==> config.mk <==
export PLATFORM = ihp-sg13g2
export DESIGN_NAME = bus_txn_sequencer_flat
export DESIGN_NICKNAME = d
export VERILOG_FILES = /design/src/rtl/bus_txn_sequencer_pkg.sv /design/src/rtl/bus_txn_sequencer_if.sv /design/src/rtl/bus_txn_sequencer_buf.sv /design/src/rtl/bus_txn_sequencer.sv /design/src/flat_wrapper.sv
export SDC_FILE = /design/constraint.sdc
export NUM_CORES = 1
export LEC_CHECK = 0
export ABC_AREA = 1
export BUFFER_PORTS_ARGS = -buffer_cell sg13g2_buf_1
export CAP_MARGIN = 20
export CORE_MARGIN = 20
export CORE_UTILIZATION = 40
export DETAILED_ROUTE_END_ITERATION = 8
export GPL_ROUTABILITY_DRIVEN = 0
export SYNTH_ARGS = -nofsm -noshare
export SYNTH_HDL_FRONTEND = slang
export SYNTH_SLANG_ARGS = --single-unit
==> constraint.sdc <==
create_clock -name clk -period 1.7 [get_ports clk]
set_input_delay 0.085 -clock clk [delete_from_list [all_inputs] [get_ports clk]]
set_output_delay 0.085 -clock clk [all_outputs]
set_load 0.02 [all_outputs]
==> src/rtl/bus_txn_sequencer_pkg.sv <==
// Shared encodings for the bus transaction sequencer: burst modes and FSM states.
package bus_seq_pkg;

  typedef enum logic [1:0] {
    MODE_READ   = 2'b00,
    MODE_WRITE  = 2'b01,
    MODE_VERIFY = 2'b10,
    MODE_RSVD   = 2'b11
  } mode_e;

  typedef enum logic [2:0] {
    S_IDLE,
    S_ISSUE,
    S_ACK,
    S_WAIT,
    S_NEXT,
    S_PHASE2,
    S_DONE
  } state_e;

  // Write and verify bursts both open with a write phase; reserved falls back to read.
  function automatic logic is_write_mode(input logic [1:0] m);
    return (m == MODE_WRITE) || (m == MODE_VERIFY);
  endfunction

endpackage

==> src/rtl/bus_txn_sequencer_if.sv <==
// Request/response port toward the system-bus master device.
interface bus_txn_sequencer_if #(
  parameter int ADDR_WIDTH = 16,
  parameter int DATA_WIDTH = 8
);
  logic [ADDR_WIDTH-1:0] m_addr;
  logic [DATA_WIDTH-1:0] m_wdata;
  logic                  m_mode;
  logic                  m_valid;
  logic                  m_ready;
  logic [DATA_WIDTH-1:0] m_rdata;

  modport master (
    output m_addr, m_wdata, m_mode, m_valid,
    input  m_ready, m_rdata
  );

  modport slave (
    input  m_addr, m_wdata, m_mode, m_valid,
    output m_ready, m_rdata
  );
endinterface

==> src/rtl/bus_txn_sequencer_buf.sv <==
// Write-data preload buffer and read-data capture buffer, both with async read ports.
module seq_dual_buf #(
  parameter int DATA_WIDTH = 8,
  parameter int BUF_DEPTH  = 32,
  parameter int IDX_W      = $clog2(BUF_DEPTH)
) (
  input  logic                  clk,
  input  logic                  load_en,
  input  logic [IDX_W-1:0]      load_addr,
  input  logic [DATA_WIDTH-1:0] load_data,
  input  logic                  cap_en,
  input  logic [IDX_W-1:0]      cap_addr,
  input  logic [DATA_WIDTH-1:0] cap_data,
  input  logic [IDX_W-1:0]      fetch_addr,
  output logic [DATA_WIDTH-1:0] fetch_data,
  input  logic [IDX_W-1:0]      dump_addr,
  output logic [DATA_WIDTH-1:0] dump_data
);

  logic [DATA_WIDTH-1:0] wbuf [BUF_DEPTH];
  logic [DATA_WIDTH-1:0] rbuf [BUF_DEPTH];

  // Preload port for outgoing write data
  always_ff @(posedge clk) begin
    if (load_en) wbuf[load_addr] <= load_data;
  end

  // Capture port for returned read data
  always_ff @(posedge clk) begin
    if (cap_en) rbuf[cap_addr] <= cap_data;
  end

  assign fetch_data = wbuf[fetch_addr];
  assign dump_data  = rbuf[dump_addr];

endmodule

==> src/rtl/bus_txn_sequencer.sv <==
// Burst traffic driver: runs N read/write/verify transactions at consecutive addresses.
module bus_txn_sequencer
  import bus_seq_pkg::*;
#(
  parameter int ADDR_WIDTH     = 16,
  parameter int DATA_WIDTH     = 8,
  parameter int BUF_DEPTH      = 32,
  parameter int CNT_WIDTH      = 6,
  parameter int TIMEOUT_CYCLES = 1024,
  parameter int ERR_WIDTH      = 8
) (
  input  logic                         clk,
  input  logic                         rstn,
  input  logic                         start,
  input  logic [1:0]                   mode,
  input  logic [ADDR_WIDTH-1:0]        base_addr,
  input  logic [CNT_WIDTH-1:0]         txn_count,
  input  logic                         load_en,
  input  logic [$clog2(BUF_DEPTH)-1:0] load_addr,
  input  logic [DATA_WIDTH-1:0]        load_data,
  input  logic [$clog2(BUF_DEPTH)-1:0] dump_addr,
  output logic [DATA_WIDTH-1:0]        dump_data,
  output logic                         ready,
  output logic                         busy,
  output logic                         done,
  output logic                         timeout,
  output logic [ERR_WIDTH-1:0]         err_count,
  output logic [CNT_WIDTH-1:0]         first_err_idx,
  bus_txn_sequencer_if.master          m
);

  localparam int IDX_W = $clog2(BUF_DEPTH);
  localparam int TMO_W = $clog2(TIMEOUT_CYCLES + 1);

  state_e                state_q;
  logic                  start_q;
  logic                  wr_q;
  logic                  verify_q;
  logic [ADDR_WIDTH-1:0] base_q;
  logic [CNT_WIDTH-1:0]  cnt_q;
  logic [CNT_WIDTH-1:0]  idx_q;
  logic [TMO_W-1:0]      tmo_q;
  logic [ERR_WIDTH-1:0]  err_q;
  logic [CNT_WIDTH-1:0]  first_q;
  logic                  timeout_q;
  logic                  done_q;
  logic                  valid_q;
  logic [ADDR_WIDTH-1:0] addr_q;
  logic [DATA_WIDTH-1:0] wdata_q;

  logic                  start_edge;
  logic [CNT_WIDTH-1:0]  cnt_d;
  logic [CNT_WIDTH-1:0]  idx_d;
  logic                  tmo_hit;
  logic                  cap_en;
  logic                  cmp_miss;
  logic [DATA_WIDTH-1:0] fetch_data;

  assign start_edge = start & ~start_q;
  assign cnt_d      = (txn_count > CNT_WIDTH'(BUF_DEPTH)) ? CNT_WIDTH'(BUF_DEPTH) : txn_count;
  assign idx_d      = idx_q + 1'b1;
  assign tmo_hit    = (tmo_q == TMO_W'(TIMEOUT_CYCLES - 1));
  assign cap_en     = (state_q == S_WAIT) && m.m_ready && !wr_q;
  assign cmp_miss   = verify_q && !wr_q && (m.m_rdata != fetch_data);

  seq_dual_buf #(
    .DATA_WIDTH (DATA_WIDTH),
    .BUF_DEPTH  (BUF_DEPTH),
    .IDX_W      (IDX_W)
  ) u_buf (
    .clk        (clk),
    .load_en    (load_en && (state_q == S_IDLE)),
    .load_addr  (load_addr),
    .load_data  (load_data),
    .cap_en     (cap_en),
    .cap_addr   (idx_q[IDX_W-1:0]),
    .cap_data   (m.m_rdata),
    .fetch_addr (idx_q[IDX_W-1:0]),
    .fetch_data (fetch_data),
    .dump_addr  (dump_addr),
    .dump_data  (dump_data)
  );

  // Burst sequencing FSM with registered bus-side outputs, timeout and verify counters
  always_ff @(posedge clk or negedge rstn) begin
    if (!rstn) begin
      state_q   <= S_IDLE;
      start_q   <= 1'b0;
      wr_q      <= 1'b0;
      verify_q  <= 1'b0;
      base_q    <= '0;
      cnt_q     <= '0;
      idx_q     <= '0;
      tmo_q     <= '0;
      err_q     <= '0;
      first_q   <= '1;
      timeout_q <= 1'b0;
      done_q    <= 1'b0;
      valid_q   <= 1'b0;
      addr_q    <= '0;
      wdata_q   <= '0;
    end else begin
      start_q <= start;
      done_q  <= 1'b0;
      valid_q <= 1'b0;
      case (state_q)
        S_IDLE: begin
          if (start_edge) begin
            wr_q      <= is_write_mode(mode);
            verify_q  <= (mode == MODE_VERIFY);
            base_q    <= base_addr;
            cnt_q     <= cnt_d;
            idx_q     <= '0;
            err_q     <= '0;
            first_q   <= '1;
            timeout_q <= 1'b0;
            if (cnt_d == '0) begin
              done_q  <= 1'b1;
              state_q <= S_DONE;
            end else begin
              state_q <= S_ISSUE;
            end
          end
        end
        S_ISSUE: begin
          if (m.m_ready) begin
            valid_q <= 1'b1;
            addr_q  <= base_q + ADDR_WIDTH'(idx_q);
            wdata_q <= fetch_data;
            tmo_q   <= '0;
            state_q <= S_ACK;
          end
        end
        S_ACK: begin
          if (!m.m_ready) begin
            tmo_q   <= '0;
            state_q <= S_WAIT;
          end else if (tmo_hit) begin
            timeout_q <= 1'b1;
            done_q    <= 1'b1;
            state_q   <= S_DONE;
          end else begin
            tmo_q <= tmo_q + 1'b1;
          end
        end
        S_WAIT: begin
          if (m.m_ready) begin
            if (cmp_miss) begin
              if (err_q != '1) err_q <= err_q + 1'b1;
              if (err_q == '0) first_q <= idx_q;
            end
            state_q <= S_NEXT;
          end else if (tmo_hit) begin
            timeout_q <= 1'b1;
            done_q    <= 1'b1;
            state_q   <= S_DONE;
          end else begin
            tmo_q <= tmo_q + 1'b1;
          end
        end
        S_NEXT: begin
          idx_q <= idx_d;
          if (idx_d == cnt_q) begin
            if (verify_q && wr_q) begin
              state_q <= S_PHASE2;
            end else begin
              done_q  <= 1'b1;
              state_q <= S_DONE;
            end
          end else begin
            state_q <= S_ISSUE;
          end
        end
        S_PHASE2: begin
          idx_q   <= '0;
          wr_q    <= 1'b0;
          state_q <= S_ISSUE;
        end
        S_DONE: begin
          state_q <= S_IDLE;
        end
        default: begin
          state_q <= S_IDLE;
        end
      endcase
    end
  end

  assign ready         = (state_q == S_IDLE);
  assign busy          = ~ready;
  assign done          = done_q;
  assign timeout       = timeout_q;
  assign err_count     = err_q;
  assign first_err_idx = first_q;
  assign m.m_addr      = addr_q;
  assign m.m_wdata     = wdata_q;
  assign m.m_mode      = wr_q;
  assign m.m_valid     = valid_q;

endmodule

==> src/flat_wrapper.sv <==
// flat-port wrapper written by rule: the top's interface ports become plain ports
module bus_txn_sequencer_flat import bus_seq_pkg::*;
#(
  parameter int ADDR_WIDTH     = 16,
  parameter int DATA_WIDTH     = 8,
  parameter int BUF_DEPTH      = 32,
  parameter int CNT_WIDTH      = 6,
  parameter int TIMEOUT_CYCLES = 1024,
  parameter int ERR_WIDTH      = 8
)
  (clk, rstn, start, mode, base_addr, txn_count, load_en, load_addr, load_data, dump_addr, dump_data, ready, busy, done, timeout, err_count, first_err_idx, m_m_addr, m_m_wdata, m_m_mode, m_m_valid, m_m_ready, m_m_rdata);
  bus_txn_sequencer_if #(.ADDR_WIDTH(ADDR_WIDTH), .DATA_WIDTH(DATA_WIDTH)) m_i ();
  input  logic clk;
  input  logic rstn;
  input  logic start;
  input  logic [1:0] mode;
  input  logic [ADDR_WIDTH-1:0] base_addr;
  input  logic [CNT_WIDTH-1:0] txn_count;
  input  logic load_en;
  input  logic [$clog2(BUF_DEPTH)-1:0] load_addr;
  input  logic [DATA_WIDTH-1:0] load_data;
  input  logic [$clog2(BUF_DEPTH)-1:0] dump_addr;
  output logic [DATA_WIDTH-1:0] dump_data;
  output logic ready;
  output logic busy;
  output logic done;
  output logic timeout;
  output logic [ERR_WIDTH-1:0] err_count;
  output logic [CNT_WIDTH-1:0] first_err_idx;
  output wire logic [$bits(m_i.m_addr)-1:0] m_m_addr;
  output wire logic [$bits(m_i.m_wdata)-1:0] m_m_wdata;
  output wire logic [$bits(m_i.m_mode)-1:0] m_m_mode;
  output wire logic [$bits(m_i.m_valid)-1:0] m_m_valid;
  input wire logic [$bits(m_i.m_ready)-1:0] m_m_ready;
  input wire logic [$bits(m_i.m_rdata)-1:0] m_m_rdata;
  assign m_m_addr = m_i.m_addr;
  assign m_m_wdata = m_i.m_wdata;
  assign m_m_mode = m_i.m_mode;
  assign m_m_valid = m_i.m_valid;
  assign m_i.m_ready = m_m_ready;
  assign m_i.m_rdata = m_m_rdata;
  bus_txn_sequencer #(.ADDR_WIDTH(ADDR_WIDTH), .DATA_WIDTH(DATA_WIDTH), .BUF_DEPTH(BUF_DEPTH), .CNT_WIDTH(CNT_WIDTH), .TIMEOUT_CYCLES(TIMEOUT_CYCLES), .ERR_WIDTH(ERR_WIDTH)) u_core (.clk(clk), .rstn(rstn), .start(start), .mode(mode), .base_addr(base_addr), .txn_count(txn_count), .load_en(load_en), .load_addr(load_addr), .load_data(load_data), .dump_addr(dump_addr), .dump_data(dump_data), .ready(ready), .busy(busy), .done(done), .timeout(timeout), .err_count(err_count), .first_err_idx(first_err_idx), .m(m_i));
endmodule
==> ihp-sg13g2_excerpts/config.mk <==
# From ihp-sg13g2/config.mk (excerpt)
# The design's config.mk overrides what is set with ?=.
export DONT_USE_CELLS += \
sg13g2_lgcp_1 \
sg13g2_sighold \
sg13g2_slgcp_1 \
sg13g2_dfrbp_2
export MIN_ROUTING_LAYER    ?= Metal2
export MAX_ROUTING_LAYER    ?= Metal5
==> ihp-sg13g2_excerpts/tech.lef <==
# From ihp-sg13g2/lef/sg13g2_tech.lef (excerpt)
LAYER Metal1
  TYPE ROUTING ;
  DIRECTION HORIZONTAL ;
  PITCH 0.42 ;
  WIDTH 0.16 ;
END Metal1
LAYER Metal2
  TYPE ROUTING ;
  DIRECTION VERTICAL ;
  PITCH 0.48 ;
  WIDTH 0.20 ;
END Metal2
LAYER Metal3
  TYPE ROUTING ;
  DIRECTION HORIZONTAL ;
  PITCH 0.42 ;
  WIDTH 0.20 ;
END Metal3
LAYER Metal4
  TYPE ROUTING ;
  DIRECTION VERTICAL ;
  PITCH 0.48 ;
  WIDTH 0.20 ;
END Metal4
LAYER Metal5
  TYPE ROUTING ;
  DIRECTION HORIZONTAL ;
  PITCH 0.42 ;
  WIDTH 0.20 ;
END Metal5
# From ihp-sg13g2/lef/sg13g2_stdcell.lef (excerpt)
SITE CoreSite
  CLASS CORE ;
  SIZE 0.48 BY 3.78 ;
END CoreSite
==> ihp-sg13g2_excerpts/setRC.tcl <==
# From ihp-sg13g2/setRC.tcl (excerpt)
# kohm/um and pF/um, for estimates until the routed wires are extracted.
set_layer_rc -layer Metal2 -resistance 2.53519E-03 -capacitance 1.69121E-04
set_layer_rc -layer Metal3 -resistance 1.54329E-03 -capacitance 1.82832E-04
set_layer_rc -layer Metal4 -resistance 6.31424E-04 -capacitance 1.66454E-04
set_layer_rc -layer Metal5 -resistance 6.84051E-04 -capacitance 8.57431E-05
set_wire_rc -signal -resistance 2.07259E-03 -capacitance 1.73072E-04
set_wire_rc -clock -resistance 2.48603E-03 -capacitance 1.44812E-04
==> ihp-sg13g2_excerpts/cells.lib <==
/* Excerpt of the cell library that the flow read, with its values unchanged. Cells: for some kinds
   of gate, the type with the most total area after synthesis of the first run. It also covers part
   of the worst setup path after synthesis of the first run. Delay tables are given for some arcs of
   that path, cut to the rows and columns near its slews and loads. Further tables are examples,
   with their first few index points only. Other cells, attributes and tables are omitted. */
/* ihp-sg13g2/lib/sg13g2_stdcell_typ_1p20V_25C.lib */
library (sg13g2_stdcell_typ_1p20V_25C) {
  delay_model : table_lookup;
  capacitive_load_unit (1,pf);
  leakage_power_unit : "1pW";
  time_unit : "1ns";
  voltage_unit : "1V";
  nom_temperature : 25;
  nom_voltage : 1.2;
  operating_conditions (sg13g2_stdcell_typ_1p20V_25C) {
    process : 1;
    temperature : 25;
    voltage : 1.2;
  }
  power_lut_template (POWER_7x7ds1) {
    variable_1 : input_transition_time;
    variable_2 : total_output_net_capacitance;
  }
  lu_table_template (TIMING_DELAY_7x7ds1) {
    variable_1 : input_net_transition;
    variable_2 : total_output_net_capacitance;
  }
  power_lut_template (passive_POWER_7x1ds1) {
    variable_1 : input_transition_time;
  }
  cell (sg13g2_a21oi_1) {
    area : 9.072;
    cell_leakage_power : 114.477;
    pin (Y) {
      direction : "output";
      function : "!((A1*A2)+B1)";
    }
    pin (A1) {
      direction : "input";
      capacitance : 0.00301392;
    }
    pin (A2) {
      direction : "input";
      capacitance : 0.00304949;
    }
    pin (B1) {
      direction : "input";
      capacitance : 0.00287829;
    }
  }
  cell (sg13g2_buf_16) {
    area : 45.36;
    pin (X) {
      direction : "output";
      function : "A";
      timing () {
        related_pin : "A";
        timing_sense : positive_unate;
        timing_type : combinational;
        cell_rise (TIMING_DELAY_7x7ds1) {
          index_1 ("0.0186, 0.0966, 0.174");
          index_2 ("0.001, 0.3744");
          values ( \
            "0.0559696, 0.129942", \
            "0.09361, 0.168776", \
            "0.118026, 0.195208" \
          );
        }
      }
    }
    pin (A) {
      direction : "input";
      capacitance : 0.0170499;
    }
  }
  cell (sg13g2_dfrbpq_1) {
    area : 48.9888;
    cell_leakage_power : 510.516;
    pin (Q) {
      direction : "output";
      function : "IQ";
      timing () {
        related_pin : "CLK";
        timing_sense : non_unate;
        timing_type : rising_edge;
        cell_rise (TIMING_DELAY_7x7ds1) {
          index_1 ("0.0186, 0.0966, 0.174");
          index_2 ("0.001, 0.0234, 0.039");
          values ( \
            "0.156312, 0.221556, 0.264872", \
            "0.193883, 0.259702, 0.303134", \
            "0.219552, 0.28525, 0.328671" \
          );
        }
      }
    }
    pin (CLK) {
      direction : "input";
      capacitance : 0.00276968;
      internal_power () {
        rise_power (passive_POWER_7x1ds1) {
          index_1 ("0.0186, 0.0966, 0.174");
          values ( \
            "0.0110468, 0.0106605, 0.0106869" \
          );
        }
      }
    }
    pin (D) {
      direction : "input";
      capacitance : 0.00141962;
    }
    pin (RESET_B) {
      direction : "input";
      capacitance : 0.00508666;
    }
    ff (IQ,IQN) {
      clear : "RESET_B'";
      clocked_on : "CLK";
      next_state : "D";
    }
  }
  cell (sg13g2_inv_8) {
    area : 18.144;
    pin (Y) {
      direction : "output";
      function : "!(A)";
      timing () {
        related_pin : "A";
        timing_sense : negative_unate;
        timing_type : combinational;
        cell_fall (TIMING_DELAY_7x7ds1) {
          index_1 ("0.0186, 0.0966");
          index_2 ("0.001, 0.1872, 0.312");
          values ( \
            "0.0159371, 0.0723144, 0.107146", \
            "0.0310848, 0.117886, 0.155919" \
          );
        }
      }
    }
    pin (A) {
      direction : "input";
      capacitance : 0.0224507;
    }
  }
  cell (sg13g2_nand2_1) {
    area : 7.2576;
    cell_leakage_power : 81.2456;
    pin (Y) {
      direction : "output";
      function : "!(A*B)";
      internal_power () {
        related_pin : "B";
        rise_power (POWER_7x7ds1) {
          index_1 ("0.0186, 0.0966");
          index_2 ("0.001, 0.0234, 0.039");
          values ( \
            "0.00191815, 0.00206323, 0.00203896", \
            "0.00176814, 0.00192937, 0.00193448" \
          );
        }
      }
    }
    pin (A) {
      direction : "input";
      capacitance : 0.00288593;
    }
    pin (B) {
      direction : "input";
      capacitance : 0.00297812;
    }
  }
  cell (sg13g2_nand2_2) {
    area : 10.8864;
    pin (Y) {
      direction : "output";
      function : "!(A*B)";
      timing () {
        related_pin : "A";
        timing_sense : negative_unate;
        timing_type : combinational;
        cell_fall (TIMING_DELAY_7x7ds1) {
          index_1 ("0.0186, 0.0966");
          index_2 ("0.001, 0.0468");
          values ( \
            "0.027759, 0.128487", \
            "0.0486642, 0.169885" \
          );
        }
      }
    }
    pin (A) {
      direction : "input";
      capacitance : 0.00559162;
    }
    pin (B) {
      direction : "input";
      capacitance : 0.00571313;
    }
  }
  cell (sg13g2_nor2_2) {
    area : 10.8864;
    pin (Y) {
      direction : "output";
      function : "!(A+B)";
      timing () {
        related_pin : "B";
        timing_sense : negative_unate;
        timing_type : combinational;
        cell_rise (TIMING_DELAY_7x7ds1) {
          index_1 ("0.0186, 0.0966");
          index_2 ("0.001, 0.0234");
          values ( \
            "0.0310609, 0.0993172", \
            "0.0515849, 0.133242" \
          );
        }
      }
    }
    pin (A) {
      direction : "input";
      capacitance : 0.00580332;
    }
    pin (B) {
      direction : "input";
      capacitance : 0.00560432;
    }
  }
  cell (sg13g2_o21ai_1) {
    area : 9.072;
    cell_leakage_power : 126.64;
    pin (Y) {
      direction : "output";
      function : "!((A1+A2)*B1)";
    }
    pin (A1) {
      direction : "input";
      capacitance : 0.00337155;
    }
    pin (A2) {
      direction : "input";
      capacitance : 0.0033406;
    }
    pin (B1) {
      direction : "input";
      capacitance : 0.00320963;
    }
  }
}
* Yosys cells after proc, flatten, opt, wreduce, memory -nomap -nowiden
Memory sizes are Yosys's and may differ from the RTL's. Index checks and enable logic that the tools add are counted.
Storage, ports and cells: register bits 86, input port bits 55, memories 2, output and inout port bits 52, RAM bits 512
Operators by class: bitwise logic cells 3, add/subtract/negate cells 4, muxes and demuxes 48, reductions and logical operators 25, equality and inequality tests 19, order comparisons 1
Memory list:
- u_core.u_buf.rbuf | depth 32, width 8, rd ports 1, clocked after memory_dff 0, write ports 1, line bus_txn_sequencer_buf.sv:21 | logic [DATA_WIDTH-1:0] rbuf [BUF_DEPTH];
- u_core.u_buf.wbuf | depth 32, width 8, rd ports 1, clocked after memory_dff 0, write ports 1, line bus_txn_sequencer_buf.sv:20 | logic [DATA_WIDTH-1:0] wbuf [BUF_DEPTH];
Operators by type and width (count):
- 11-bit two-way mux | 4
- 6-bit two-way mux | 6
- 11-bit case mux with 3 select lines | 1
- 8-bit two-way mux | 4
- 3-bit two-way mux | 7
- 1-bit two-way mux | 18
- 3-bit case mux with 6 select lines | 1
- 6-bit case mux with 3 select lines | 1
- 16-bit by 6-bit adder with 16-bit output | 1
- 8-bit case mux with 2 select lines | 1
- 2-bit != test (second input constant) | 7
- 6-bit case mux with 2 select lines | 1
- 11-bit by 1-bit adder with 11-bit output (second input constant) | 1
- 11-bit by 10-bit == test with 1-bit output (second input constant) | 1
- 2-bit AND reduction | 5
- 5-bit AND reduction | 2
- 3-bit nonzero test | 3
- 8-bit by 1-bit adder with 8-bit output (second input constant) | 1
- 8-bit zero test | 1
- 8-bit != test | 1
- 8-bit != test (second input constant) | 1
- 6-bit by 1-bit adder with 6-bit output (second input constant) | 1
- 3-bit by 2-bit == test with 1-bit output (second input constant) | 2
- 3-bit == test (second input constant) | 2
- other kinds (20) | 27

* Logic depth before layout (Yosys ltp)
Gate-level depths: netlist of the first run.
depth in word-level cells 6, mapped depth 24, depth with buffers taken out 19

* Cells and area by module
A second synthesis of the first run with hierarchy kept.
Unflattened totals: cells, all modules 3645, area, all modules 59015.1 um^2
Modules (own cells, without submodules):
- seq_dual_buf | instances 1, area each 51050.0 um^2, cells an instance 3163, sequential area each 25082.3 um^2
- bus_txn_sequencer | instances 1, area each 7965.1 um^2, cells an instance 482, sequential area each 4213.0 um^2

* Worst setup path before layout of the first run
No wires, ideal clock.
kind register to register, start register u_core.idx_q[0], end register u_core.err_q[4] (netlist: u_core.err_count[4]), buffers on the path 5, slack 0.115 ns, stages on the path, launching flop included 24, arrival 1.467 ns, cells stage by stage dfrbpq_1 > buf_16 > inv_8 > nand2_2 > buf_16 > buf_16 > nor2b_2 > nor2_2 > nand2_1 > nand2_1 > nand2_1 > nor2_2 > nand3_1 > nand2_1 > nand2_2 > nor2_2 > nand2_2 > nand2_2 > nand2_2 > buf_8 > nand2_2 > buf_8 > nand2_2 > nand2_2
Between the ends: cells in the longest elaborated chain, start to end 5
Ends and longest elaborated chain:
- from (decl) | line bus_txn_sequencer.sv:41 | logic [CNT_WIDTH-1:0] idx_q;
- from (signal assigned) | line bus_txn_sequencer.sv:162 | idx_q <= idx_d;
- memory read 32 x 8 bit
- 8-bit != test | line bus_txn_sequencer.sv:64 | assign cmp_miss = verify_q && !wr_q && (m.m_rdata != fetch_data);
- 1-bit logical AND | line bus_txn_sequencer.sv:64
- 2-bit by 1-bit != test with 1-bit output (no source line)
- 5-bit AND reduction (no source line)
- to (signal assigned) | line bus_txn_sequencer.sv:149 | if (err_q != '1) err_q <= err_q + 1'b1;
- to (decl) | line bus_txn_sequencer.sv:43 | logic [ERR_WIDTH-1:0] err_q;
No other way between the ends. A chain may end at the register's enable or synchronous reset.

* Final worst setup path of the first run
start register u_core.idx_q[0], end register u_core.err_q[0] (netlist: u_core.err_count[0])
The elaborated chain is that of the path after synthesis.

* Use of the excerpt's cells after synthesis of the first run
Instances and area:
- dfrbpq_1 | count 598, area of all instances 29295.3 um^2
- nand2_1 | count 871, area of all instances 6321.4 um^2
- o21ai_1 | count 675, area of all instances 6123.6 um^2
- a21oi_1 | count 193, area of all instances 1750.9 um^2
- nand2_2 | count 79, area of all instances 860.0 um^2
- nor2_2 | count 56, area of all instances 609.6 um^2
- buf_16 | count 12, area of all instances 544.3 um^2
- inv_8 | count 2, area of all instances 36.3 um^2
- other types (25) | count 1008, area of all instances 9967.4 um^2
- total | count 3494, area of all instances 55508.9 um^2

* Worst setup path after synthesis of the first run, arc by arc
No wires, ideal clock.
Start of the path: kind register to register, clock arrival at the launching flip-flop 0.0000 ns
Arcs:
- dfrbpq_1 | arc CLK to Q, edges rise to rise, input transition 0.0000 ns, load capacitance 0.0173 pF, cell delay 0.1948 ns
- buf_16 | arc A to X, edges rise to rise, input transition 0.0798 ns, load capacitance 0.0785 pF, cell delay 0.1011 ns
- inv_8 | arc A to Y, edges rise to fall, input transition 0.0358 ns, load capacitance 0.0221 pF, cell delay 0.0264 ns
- nand2_2 | arc A to Y, edges fall to rise, input transition 0.0177 ns, load capacitance 0.0348 pF, cell delay 0.0689 ns
- buf_16 | arc A to X, edges rise to rise, input transition 0.0844 ns, load capacitance 0.0443 pF, cell delay 0.0964 ns
- buf_16 | arc A to X, edges rise to rise, input transition 0.0279 ns, load capacitance 0.0509 pF, cell delay 0.0703 ns
- nor2b_2 | arc A to Y, edges rise to fall, input transition 0.0270 ns, load capacitance 0.0055 pF, cell delay 0.0279 ns
- nor2_2 | arc B to Y, edges fall to rise, input transition 0.0266 ns, load capacitance 0.0029 pF, cell delay 0.0392 ns
- nand2_1 | arc A to Y, edges rise to fall, input transition 0.0318 ns, load capacitance 0.0028 pF, cell delay 0.0420 ns
- nand2_1 | arc A to Y, edges fall to rise, input transition 0.0315 ns, load capacitance 0.0029 pF, cell delay 0.0320 ns
- nand2_1 | arc A to Y, edges rise to fall, input transition 0.0305 ns, load capacitance 0.0058 pF, cell delay 0.0546 ns
- nor2_2 | arc A to Y, edges fall to rise, input transition 0.0472 ns, load capacitance 0.0091 pF, cell delay 0.0730 ns
- nand3_1 | arc B to Y, edges rise to fall, input transition 0.0594 ns, load capacitance 0.0029 pF, cell delay 0.0785 ns
- nand2_1 | arc B to Y, edges fall to rise, input transition 0.0554 ns, load capacitance 0.0057 pF, cell delay 0.0537 ns
- nand2_2 | arc A to Y, edges rise to fall, input transition 0.0433 ns, load capacitance 0.0058 pF, cell delay 0.0457 ns
- nor2_2 | arc A to Y, edges fall to rise, input transition 0.0345 ns, load capacitance 0.0060 pF, cell delay 0.0593 ns
- nand2_2 | arc B to Y, edges rise to fall, input transition 0.0473 ns, load capacitance 0.0055 pF, cell delay 0.0526 ns
- nand2_2 | arc A to Y, edges fall to rise, input transition 0.0337 ns, load capacitance 0.0057 pF, cell delay 0.0313 ns
- nand2_2 | arc A to Y, edges rise to fall, input transition 0.0310 ns, load capacitance 0.0084 pF, cell delay 0.0479 ns
- buf_8 | arc A to X, edges fall to fall, input transition 0.0473 ns, load capacitance 0.0308 pF, cell delay 0.0873 ns
- nand2_2 | arc A to Y, edges fall to rise, input transition 0.0280 ns, load capacitance 0.0087 pF, cell delay 0.0343 ns
- buf_8 | arc A to X, edges rise to rise, input transition 0.0326 ns, load capacitance 0.0455 pF, cell delay 0.0801 ns
- nand2_2 | arc A to Y, edges rise to fall, input transition 0.0364 ns, load capacitance 0.0055 pF, cell delay 0.0429 ns
- nand2_2 | arc A to Y, edges fall to rise, input transition 0.0432 ns, load capacitance 0.0014 pF, cell delay 0.0270 ns
End of the path: arrival 1.4671 ns, data required time 1.5820 ns, slack 0.1148 ns

==> impl_metrics.toml, run 1 <==
[grt]
antenna_found_initial = 0
grt_pass1_wl_mm = 177
gr-total-overflow = 0
grt_max_degree = 17
grt_usage_pct = 8.80
grt_pass1_vias = 25386

[critical_path]
endpoint_kind = "flop"
critical_path_arrival_ns = 2.14
critPathMaxStageDelay_ns = 0.19
start_kind = "flop"
crit_family = "simple AND/OR/NAND/NOR gates"
crit_cells = 22
cp_common_cell = "nand2_2"
reg2reg_to = "u_core.err_count[0]$_DFFE_PN0P_"
crit_end = "u_core.err_count[0]$_DFFE_PN0P_"
reg2reg_slack_ns = -0.22
cp_max_fo = 8
critical_path.slowest_cell = "dfrbpq_2"
r2r_cells = 22
startpoint = "u_core.idx_q[0]$_DFFE_PN0P_"
cp_data_required_time_ns = 1.92
worst-path-buf-inv = 4
r2r_start = "u_core.idx_q[0]$_DFFE_PN0P_"
path_class = "reg2reg"
path_cells = "buf_8, nand2_2, buf_8, inv_8, buf_8, nand2_1, nand2_1, nor2_2, nor2_1, nor2_2, nand2_2, nor2_2, nor2_2, nor2_2, nand2_2, nor2_2, nand2_2, nand2_2, nand2_2, nand2_2, nand2_2, nand2_2"

[power]
p_sw_w = 0.00989
power_frac_seq_pct = 54.6
power_density_nw_per_um2 = 679
p_clk_share_pct = 27.9
p_int_w = 0.0352
power.leakage_nw = 4740
swShare_pct = 22.0
ir_drop_mv = 26.5
combPwrFrac_pct = 17.5

[finish]
num_antenna_cells = 0
drive_above_1_share_pct = 12.0
fillers = 8020
layout_commonest_cell = "nand2_1"
stdcell_area_um2 = 66400
syn2layout_area_growth_pct = 19.5
nNetsFinal = 4548
mostFrequentLayoutCells = "841 x nand2_1, 675 x o21ai_1, 596 x dfrbpq_1"

[floorplanning]
die_x_um = 413
coreArea_um2 = 136000
rows = 97
taps = 0
ios = 107
dieHeight_um = 413
dieArea_um2 = 170000
initial_core_util_pct = 40.7

[sta]
clock.fmax_mhz = 521
max_slew_margin_pct = 80.5
worst_hold_slack_ns = 0.0698
slew_violations = 0
final.period_utilization_pct = 113
drv_fanout = 1
hold_viol_final = 0
rsz0062_at_grt = "yes"
finClkSkew_ns = 0.00986
tightest_slew_ns = 0.489
setup_ws_ns = -0.219
finalWorstPathRequiredPeriod_ns = 1.92
setup-violations-final = 22

[logic_synthesis]
synth-seq-cells = 598
syn_inst = 3494
synth_cell_type_count = 33
syn_area_um2 = 55500
ys_seq_area_share_pct = 52.8
yosysWarnings = 1
synth_area_per_cell_um2 = 15.9

[flow_run]
maxCapViolCount = 0

[route]
postRouteAntennaNets = 0
num_vias = 25235
drt_iter0_drc = 1092
routed_wl_mm = 118
wl_per_cell_um = 26.1
first_pass_iters = 5
remaining_drc_errors = 0
drt-vias-per-instance = 5.61

[cts]
clock-sinks = 598
clockBufferDepth = 3
cts_tree = "built"
path_clk_slew_ns = 0.03
cts_inserted_buffers = 92
ctsHtreeMaxLevel = 4
clkLatencyLatePin_ns = 0.34
cts_root_buf = "buf_16"

[placed_design]
hpwl_mm = 89.8
dpl_cell_area_um2 = 60700
port_buffers = 106

[min_path]
hold_class = "in2async"

[status]
violations = "fanout limit, setup timing"
outcome = "finished with violations"
## logic make-up after synthesis
logic type      Yosys count  share of synthesized area (%)
simple gates           1450                           20.9
compound gates          923                           15.4
flops                   598                           52.8
buf+inv                 478                           9.68
xor+xnor                 28                          0.732
mux                      16                          0.523
other cells               1                         0.0131
## cells in the mapped netlist
master | n | area share [%]
nand2_1 | 871 | 11
nor3_2 | 9 | 0.26
a22oi_1 | 23 | 0.45
a21oi_1 | 193 | 3.2
buf_8 | 67 | 2.8
a21o_1 | 31 | 0.71
nand4_1 | 2 | 0.039
xnor2_1 | 22 | 0.58
and2_1 | 9 | 0.15
nor4_1 | 4 | 0.078
inv_4 | 4 | 0.078
a221oi_1 | 1 | 0.026
inv_1 | 155 | 1.5
buf_1 | 117 | 1.5
nor2_2 | 56 | 1.1
nor2b_2 | 7 | 0.16
mux2_1 | 16 | 0.52
nand2b_1 | 10 | 0.16
nor2b_1 | 131 | 2.1
nor3_1 | 24 | 0.39
inv_2 | 9 | 0.12
buf_4 | 72 | 1.9
inv_8 | 2 | 0.065
nand3b_1 | 1 | 0.023
buf_16 | 12 | 0.98
buf_2 | 40 | 0.65
tiehi | 1 | 0.013
dfrbpq_1 | 598 | 53
xor2_1 | 6 | 0.16
nand2_2 | 79 | 1.5
o21ai_1 | 675 | 11
nand3_1 | 72 | 1.2
nor2_1 | 175 | 2.3
## sequential cells by signal (all words and copies together), names as in the netlist
signal,count
u_core.cnt_q,6
u_core.state_q,3
u_core.start_q,1
u_core.done,1
u_core.timeout,1
u_core.idx_q,6
u_core.u_buf.wbuf,256
u_core.first_err_idx,6
u_core.u_buf.rbuf,256
u_core.m.m_valid,1
u_core.m.m_addr,16
u_core.tmo_q,11
u_core.base_q,16
u_core.m.m_mode,1
u_core.verify_q,1
u_core.err_count,8
u_core.m.m_wdata,8
## stage by stage
stage	power (W)	setup TNS (ns)	setup slack (ns)	cells	utilization [%]
finish	0.0451	-3.19	-0.219	4497	48.7
global route	0.0468	-7.31	-0.358	4497	48.7
CTS	0.0451	-3.37	-0.213	4462	48.3
detailed placement	0.0323	-5.25	-0.265	4323	44.5
global placement	0.0321	-3.46	-0.229	4322	44.5
floorplan	0.0300	0	0.115	4005	-
## layout make-up
cell class | count | area (um2) | area share [%]
Tie cell | 512 | 3720 | 5.60
Multi-Input combinational cell | 2417 | 21100 | 31.7
Sequential cell | 598 | 29300 | 44.2
Clock buffer | 97 | 4400 | 6.63
Clock inverter | 1 | 7.26 | 0.0109
Inverter | 170 | 1000 | 1.51
Timing Repair Buffer | 702 | 6880 | 10.4
## layer usage
| metal | vias up | wire length, um | track usage (%) |
|---|---|---|---|
| Metal1 | 13288 | - | - |
| Metal2 | 11458 | 60600 | 20.7 |
| Metal3 | 487 | 53500 | 14.8 |
| Metal4 | 2 | 3470 | 0.247 |
| Metal5 | - | 16 | 0 |
## worst min path at each step
stage / start / end / slack, ns / cells after the start
2_1_floorplan: start / u_core.start_q$_DFF_PN0_ / 0.12 / 0
3_3_place_gp: start / u_core.start_q$_DFF_PN0_ / 0.20 / 1
3_5_place_dp: start / u_core.start_q$_DFF_PN0_ / 0.20 / 1
4_1_cts: rstn / u_core.first_err_idx[0]$_DFFE_PN1P_ / 0.02 / 1
5_1_grt: rstn / u_core.first_err_idx[0]$_DFFE_PN1P_ / 0.05 / 1
6_report: rstn / u_core.first_err_idx[0]$_DFFE_PN1P_ / 0.07 / 1
## power by group through the flow
stage	logic (W)	clock network, W	registers (W)
after CTS	0.00781	0.0127	0.0246
after detailed placement	0.00752	0	0.0247
after global placement	0.00738	0	0.0247
after global routing	0.00875	0.0132	0.0248
after floorplan	0.00557	0	0.0244
final	0.00790	0.0126	0.0246
## what timing repair did
action,CTS,global route
resized for setup,61,50
pin swaps,33,21
hold buffers,26,0
hold endpoints to repair,25,0
setup buffers,16,37
setup endpoints to repair,158,432
Power figures use the tool's default switching activity.
==> run 2: changes to the inputs <==
CORE_UTILIZATION = 60   (was 40)
HOLD_SLACK_MARGIN = 0.08   (was unset)
PLACE_DENSITY = 0.81   (was unset)
==> impl_metrics.toml, run 2 (synthesis results as in run 1) <==
[status]
outcome = "finished with violations"
violations = "fanout limit, setup timing"

[sta]
worst_hold_slack_ns = 0.119
slew_violations = 0
finalWorstPathRequiredPeriod_ns = 1.95
tightest_slew_ns = 0.373
clock.fmax_mhz = 512
drv_fanout = 1
setup-violations-final = 14
setup_ws_ns = -0.255
final.period_utilization_pct = 115
max_slew_margin_pct = 85.1
tns_ns = -3.27
hold_viol_final = 0
finClkSkew_ns = 0.0247
rsz0062_at_grt = "yes"

[grt]
grt_pass1_wl_mm = 176
grt_usage_pct = 12.6
gr-total-overflow = 0
grt_max_degree = 17
grt_pass1_vias = 25356
antenna_found_initial = 1

[critical_path]
endpoint_kind = "flop"
start_kind = "flop"
cp_data_required_time_ns = 1.93
critical_path_arrival_ns = 2.18
reg2reg_slack_ns = -0.25
path_class = "reg2reg"
cp_max_fo = 8

[floorplanning]
dieHeight_um = 344
initial_core_util_pct = 61.2
die_x_um = 344
coreArea_um2 = 90700
ios = 107
rows = 79
taps = 0
dieArea_um2 = 118000

[cts]
cts_root_buf = "buf_16"
cts_inserted_buffers = 92
cts_tree = "built"
clkLatencyLatePin_ns = 0.35
clock-sinks = 598
path_clk_slew_ns = 0.03
clockBufferDepth = 3
ctsHtreeMaxLevel = 4

[finish]
fillers = 4015
mostFrequentLayoutCells = "842 x nand2_1, 675 x o21ai_1, 595 x dfrbpq_1"
drive_above_1_share_pct = 10.9
syn2layout_area_growth_pct = 19.0
num_antenna_cells = 0
top_regs = "u_core.u_buf.rbuf x256, u_core.u_buf.wbuf x256"
layout_commonest_cell = "nand2_1"
stdcell_area_um2 = 66100
nNetsFinal = 4524

[route]
first_pass_iters = 5
drt-vias-per-instance = 5.86
postRouteAntennaNets = 0
remaining_drc_errors = 0
routed_wl_mm = 117
num_vias = 26217
drt_iter0_drc = 1678
wl_per_cell_um = 26.2

[power]
power_density_nw_per_um2 = 683
power.leakage_nw = 1990
ir_drop_mv = 76.2

[min_path]
hold_class = "in2reg"

[placed_design]
port_buffers = 106
dpl_cell_area_um2 = 60200
hpwl_mm = 87.1

[flow_run]
maxCapViolCount = 0
==> run 2: cell types whose count changed in the layout (fill, tap and decap cells not counted), moves of 2 or more <==
cell	delta
buf_1	+9
buf_16	-2
buf_2	-38
buf_4	-4
dlygate4sd3_1	+10
inv_1	-2
inv_2	+2
nor2_1	+6
nor2_2	-6
nor3_1	+2
nor3_2	-2
==> run 2: critical path, cell delays in order, from the launching register on <==
cell,delay (ns)
dfrbpq_2,0.25
buf_1,0.12
nor2_2,0.07
buf_4,0.10
buf_8,0.09
nand2_1,0.03
nand2_1,0.09
nor2_2,0.07
nor2_1,0.04
nor2_1,0.10
nand2_2,0.09
nor2_2,0.07
nor2_1,0.05
nor2_2,0.05
nand2_1,0.06
nor2_2,0.07
nand2_2,0.10
nand2_2,0.05
nand2_2,0.09
nand2_2,0.14
nand2_2,0.07
nand2_2,0.04
==> run 2: what timing repair did <==
action                                  CTS  global route
endpoints found under the setup margin  116           364
pin swaps                                 9            22
hold endpoints to repair                 40             2
setup buffers                             6            51
hold buffers                             35             1
gates resized for setup                  31            70
==> run 2: final timing paths <==
kind	depth (start not counted)	start	endpoint
max	21	u_core.idx_q[1]$_DFFE_PN0P_	u_core.err_count[4]$_DFFE_PN0P_
min	3	m_m_rdata[5]	u_core.u_buf.rbuf[31][5]$_DFFE_PP_
max reg2reg	21	u_core.idx_q[1]$_DFFE_PN0P_	u_core.err_count[4]$_DFFE_PN0P_
min reg2reg	2	u_core.timeout$_DFFE_PN0P_	u_core.timeout$_DFFE_PN0P_
max in group asynchronous	3	rstn	u_core.err_count[7]$_DFFE_PN0P_
min in group asynchronous	2	rstn	u_core.m.m_addr[5]$_DFFE_PN0P_
==> run 2: routing by layer <==
metal | up-vias | global-route usage, % | routed length [um]
Metal1 | 13259 | - | -
Metal2 | 11926 | 29.7 | 56900
Metal3 | 1017 | 21.2 | 53400
Metal4 | 15 | 0.480 | 6820
Metal5 | - | 0 | 121
==> run 2: where the power goes <==
group | switching (W) | internal [W] | total (W)
clock | 0.00422 | 0.00828 | 0.0125
combinational | 0.00454 | 0.00344 | 0.00798
sequential | 0.00121 | 0.0234 | 0.0246
total | 0.00996 | 0.0352 | 0.0451
==> run 2: area by class of cell <==
class / instances / area, um2 / area share [%]
multi-input combinational: 2417 / 21000 / 31.8
timing repair buffer: 678 / 6640 / 10.0
clock buffer: 97 / 4400 / 6.66
inverter: 170 / 1000 / 1.52
clock inverter: 1 / 7.26 / 0.0110
tie: 512 / 3720 / 5.62
sequential: 598 / 29300 / 44.3
==> run 2: through the flow <==
stage,power [W],util [%],setup WS (ns),std cells
floorplan,0.0300,-,0.115,4005
global placement,0.0318,66.3,-0.231,4282
CTS,0.0449,72.1,-0.180,4422
finish,0.0451,72.8,-0.255,4473
global route,0.0466,72.8,-0.380,4473
detailed placement,0.0321,66.3,-0.398,4283
==> run 3: changes to the inputs <==
TNS_END_PERCENT = 30   (was unset)
==> impl_metrics.toml, run 3 (synthesis results as in run 1) <==
[power]
power_density_nw_per_um2 = 684
power.leakage_nw = 1990
ir_drop_mv = 29.1
total_power_w = 0.0451

[status]
outcome = "finished with violations"
violations = "fanout limit, setup timing"

[finish]
num_antenna_cells = 0
top_regs = "u_core.u_buf.rbuf x256, u_core.u_buf.wbuf x256"
layout_commonest_cell = "nand2_1"
syn2layout_area_growth_pct = 18.8
fillers = 4038
mostFrequentLayoutCells = "842 x nand2_1, 675 x o21ai_1, 595 x dfrbpq_1"
final_cell_count_no_fill = 4464
drive_above_1_share_pct = 10.8
fin_util_pct = 72.7
nNetsFinal = 4515

[critical_path]
endpoint_kind = "flop"
cp_data_required_time_ns = 1.93
start_kind = "flop"
cp_max_fo = 8
path_class = "reg2reg"
critical_path_arrival_ns = 2.16

[route]
wl_per_cell_um = 26.2
drt-vias-per-instance = 5.85
routed_wl_mm = 117
postRouteAntennaNets = 0
drt_iter0_drc = 1695
first_pass_iters = 5
remaining_drc_errors = 0
num_vias = 26117

[placed_design]
port_buffers = 106
hpwl_mm = 87.1
post-place-cells = 4283

[grt]
gr-total-overflow = 0
grt_pass1_wl_mm = 176
grt_pass1_vias = 25356
grt_usage_pct = 12.6
antenna_found_initial = 1
grt_max_degree = 17

[sta]
final.period_utilization_pct = 114
hold_viol_final = 0
setup-violations-final = 14
rsz0062_at_grt = "yes"
finClkSkew_ns = 0.0234
drv_fanout = 1
worst_hold_slack_ns = 0.121
finalWorstPathRequiredPeriod_ns = 1.94
slew_violations = 0
clock.fmax_mhz = 516
setup_ws_ns = -0.236
tightest_slew_ns = 0.380
max_slew_margin_pct = 84.9

[cts]
cts_tree = "built"
cts_inserted_buffers = 92
ctsHtreeMaxLevel = 4
clock-sinks = 598
clkLatencyLatePin_ns = 0.35
cts_root_buf = "buf_16"
path_clk_slew_ns = 0.03
clockBufferDepth = 3

[floorplanning]
coreArea_um2 = 90700
dieArea_um2 = 118000
dieHeight_um = 344
die_x_um = 344
rows = 79
initial_core_util_pct = 61.2
ios = 107
taps = 0

[flow_run]
maxCapViolCount = 0

[min_path]
hold_class = "in2reg"
==> run 3: cell types whose count changed in the layout (fill, tap and decap cells not counted), sizes merged <==
| cell | previous run | this run |
|---|---|---|
| buf | 739 | 730 |
==> run 3: cell type report <==
cell class                      instances  area (um2)  area share [%]
Sequential cell                       598       29300            44.4
Tie cell                              512        3720            5.63
Multi-Input combinational cell       2417       21000            31.8
Clock buffer                           97        4400            6.67
Timing Repair Buffer                  669        6530            9.90
Clock inverter                          1        7.26          0.0110
Inverter                              170        1000            1.52
==> run 3: repair_timing <==
item | CTS | global route
endpoints found under the setup margin | 116 | 364
hold buffers | 35 | 1
pin swaps | 9 | 17
gates resized for setup | 31 | 65
setup buffers | 6 | 42
hold endpoints to repair | 40 | 2
==> run 3: power breakdown <==
group | switching, W | internal, W
clock | 0.00422 | 0.00828
sequential | 0.00120 | 0.0234
combinational | 0.00453 | 0.00343
total | 0.00996 | 0.0351
==> run 3: final timing paths <==
path                                        startpoint                                end  slack (ns)  cells past startpoint
hold reg to reg             u_core.timeout$_DFFE_PN0P_         u_core.timeout$_DFFE_PN0P_        0.29                      2
min in group asynchronous                         rstn     u_core.m.m_addr[5]$_DFFE_PN0P_        0.19                      2
setup / recovery           u_core.idx_q[1]$_DFFE_PN0P_    u_core.err_count[4]$_DFFE_PN0P_       -0.24                     21
hold / removal                            load_data[4]  u_core.u_buf.wbuf[3][4]$_DFFE_PP_        0.12                      3
max in group asynchronous                         rstn    u_core.err_count[7]$_DFFE_PN0P_        1.12                      3
setup reg to reg           u_core.idx_q[1]$_DFFE_PN0P_    u_core.err_count[4]$_DFFE_PN0P_       -0.24                     21
==> run 3: routing by layer <==
layer	vias to the layer above	GRT usage [%]	wire (um)
Metal1	13242	-	-
Metal2	11896	29.7	57000
Metal3	964	21.2	53500
Metal4	15	0.480	6430
Metal5	-	0	130
==> run 3: stage by stage <==
stage                     setup TNS, ns  worst slack (ns)  area (um2)
after global placement            -3.15            -0.231       60200
final                             -3.01            -0.236       66000
after CTS                         -2.18            -0.180       65400
after global routing              -7.12            -0.380       66000
after floorplan                       0             0.115       59200
after detailed placement          -5.70            -0.398       60200
==> run 3: worst max-delay path, stage by stage, from the launching register on <==
cell and delay, ns:
dfrbpq_2 0.25, buf_1 0.12, nor2_2 0.07, buf_4 0.10, buf_8 0.09, nand2_1 0.03, nand2_1 0.09, nor2_2 0.08
nor2_1 0.04, nor2_1 0.10, nand2_2 0.09, nor2_2 0.07, nor2_1 0.05, nor2_2 0.05, nand2_1 0.06, nor2_2 0.07
nand2_2 0.09, nand2_2 0.05, nand2_2 0.09, nand2_2 0.14, nand2_2 0.07, nand2_2 0.04
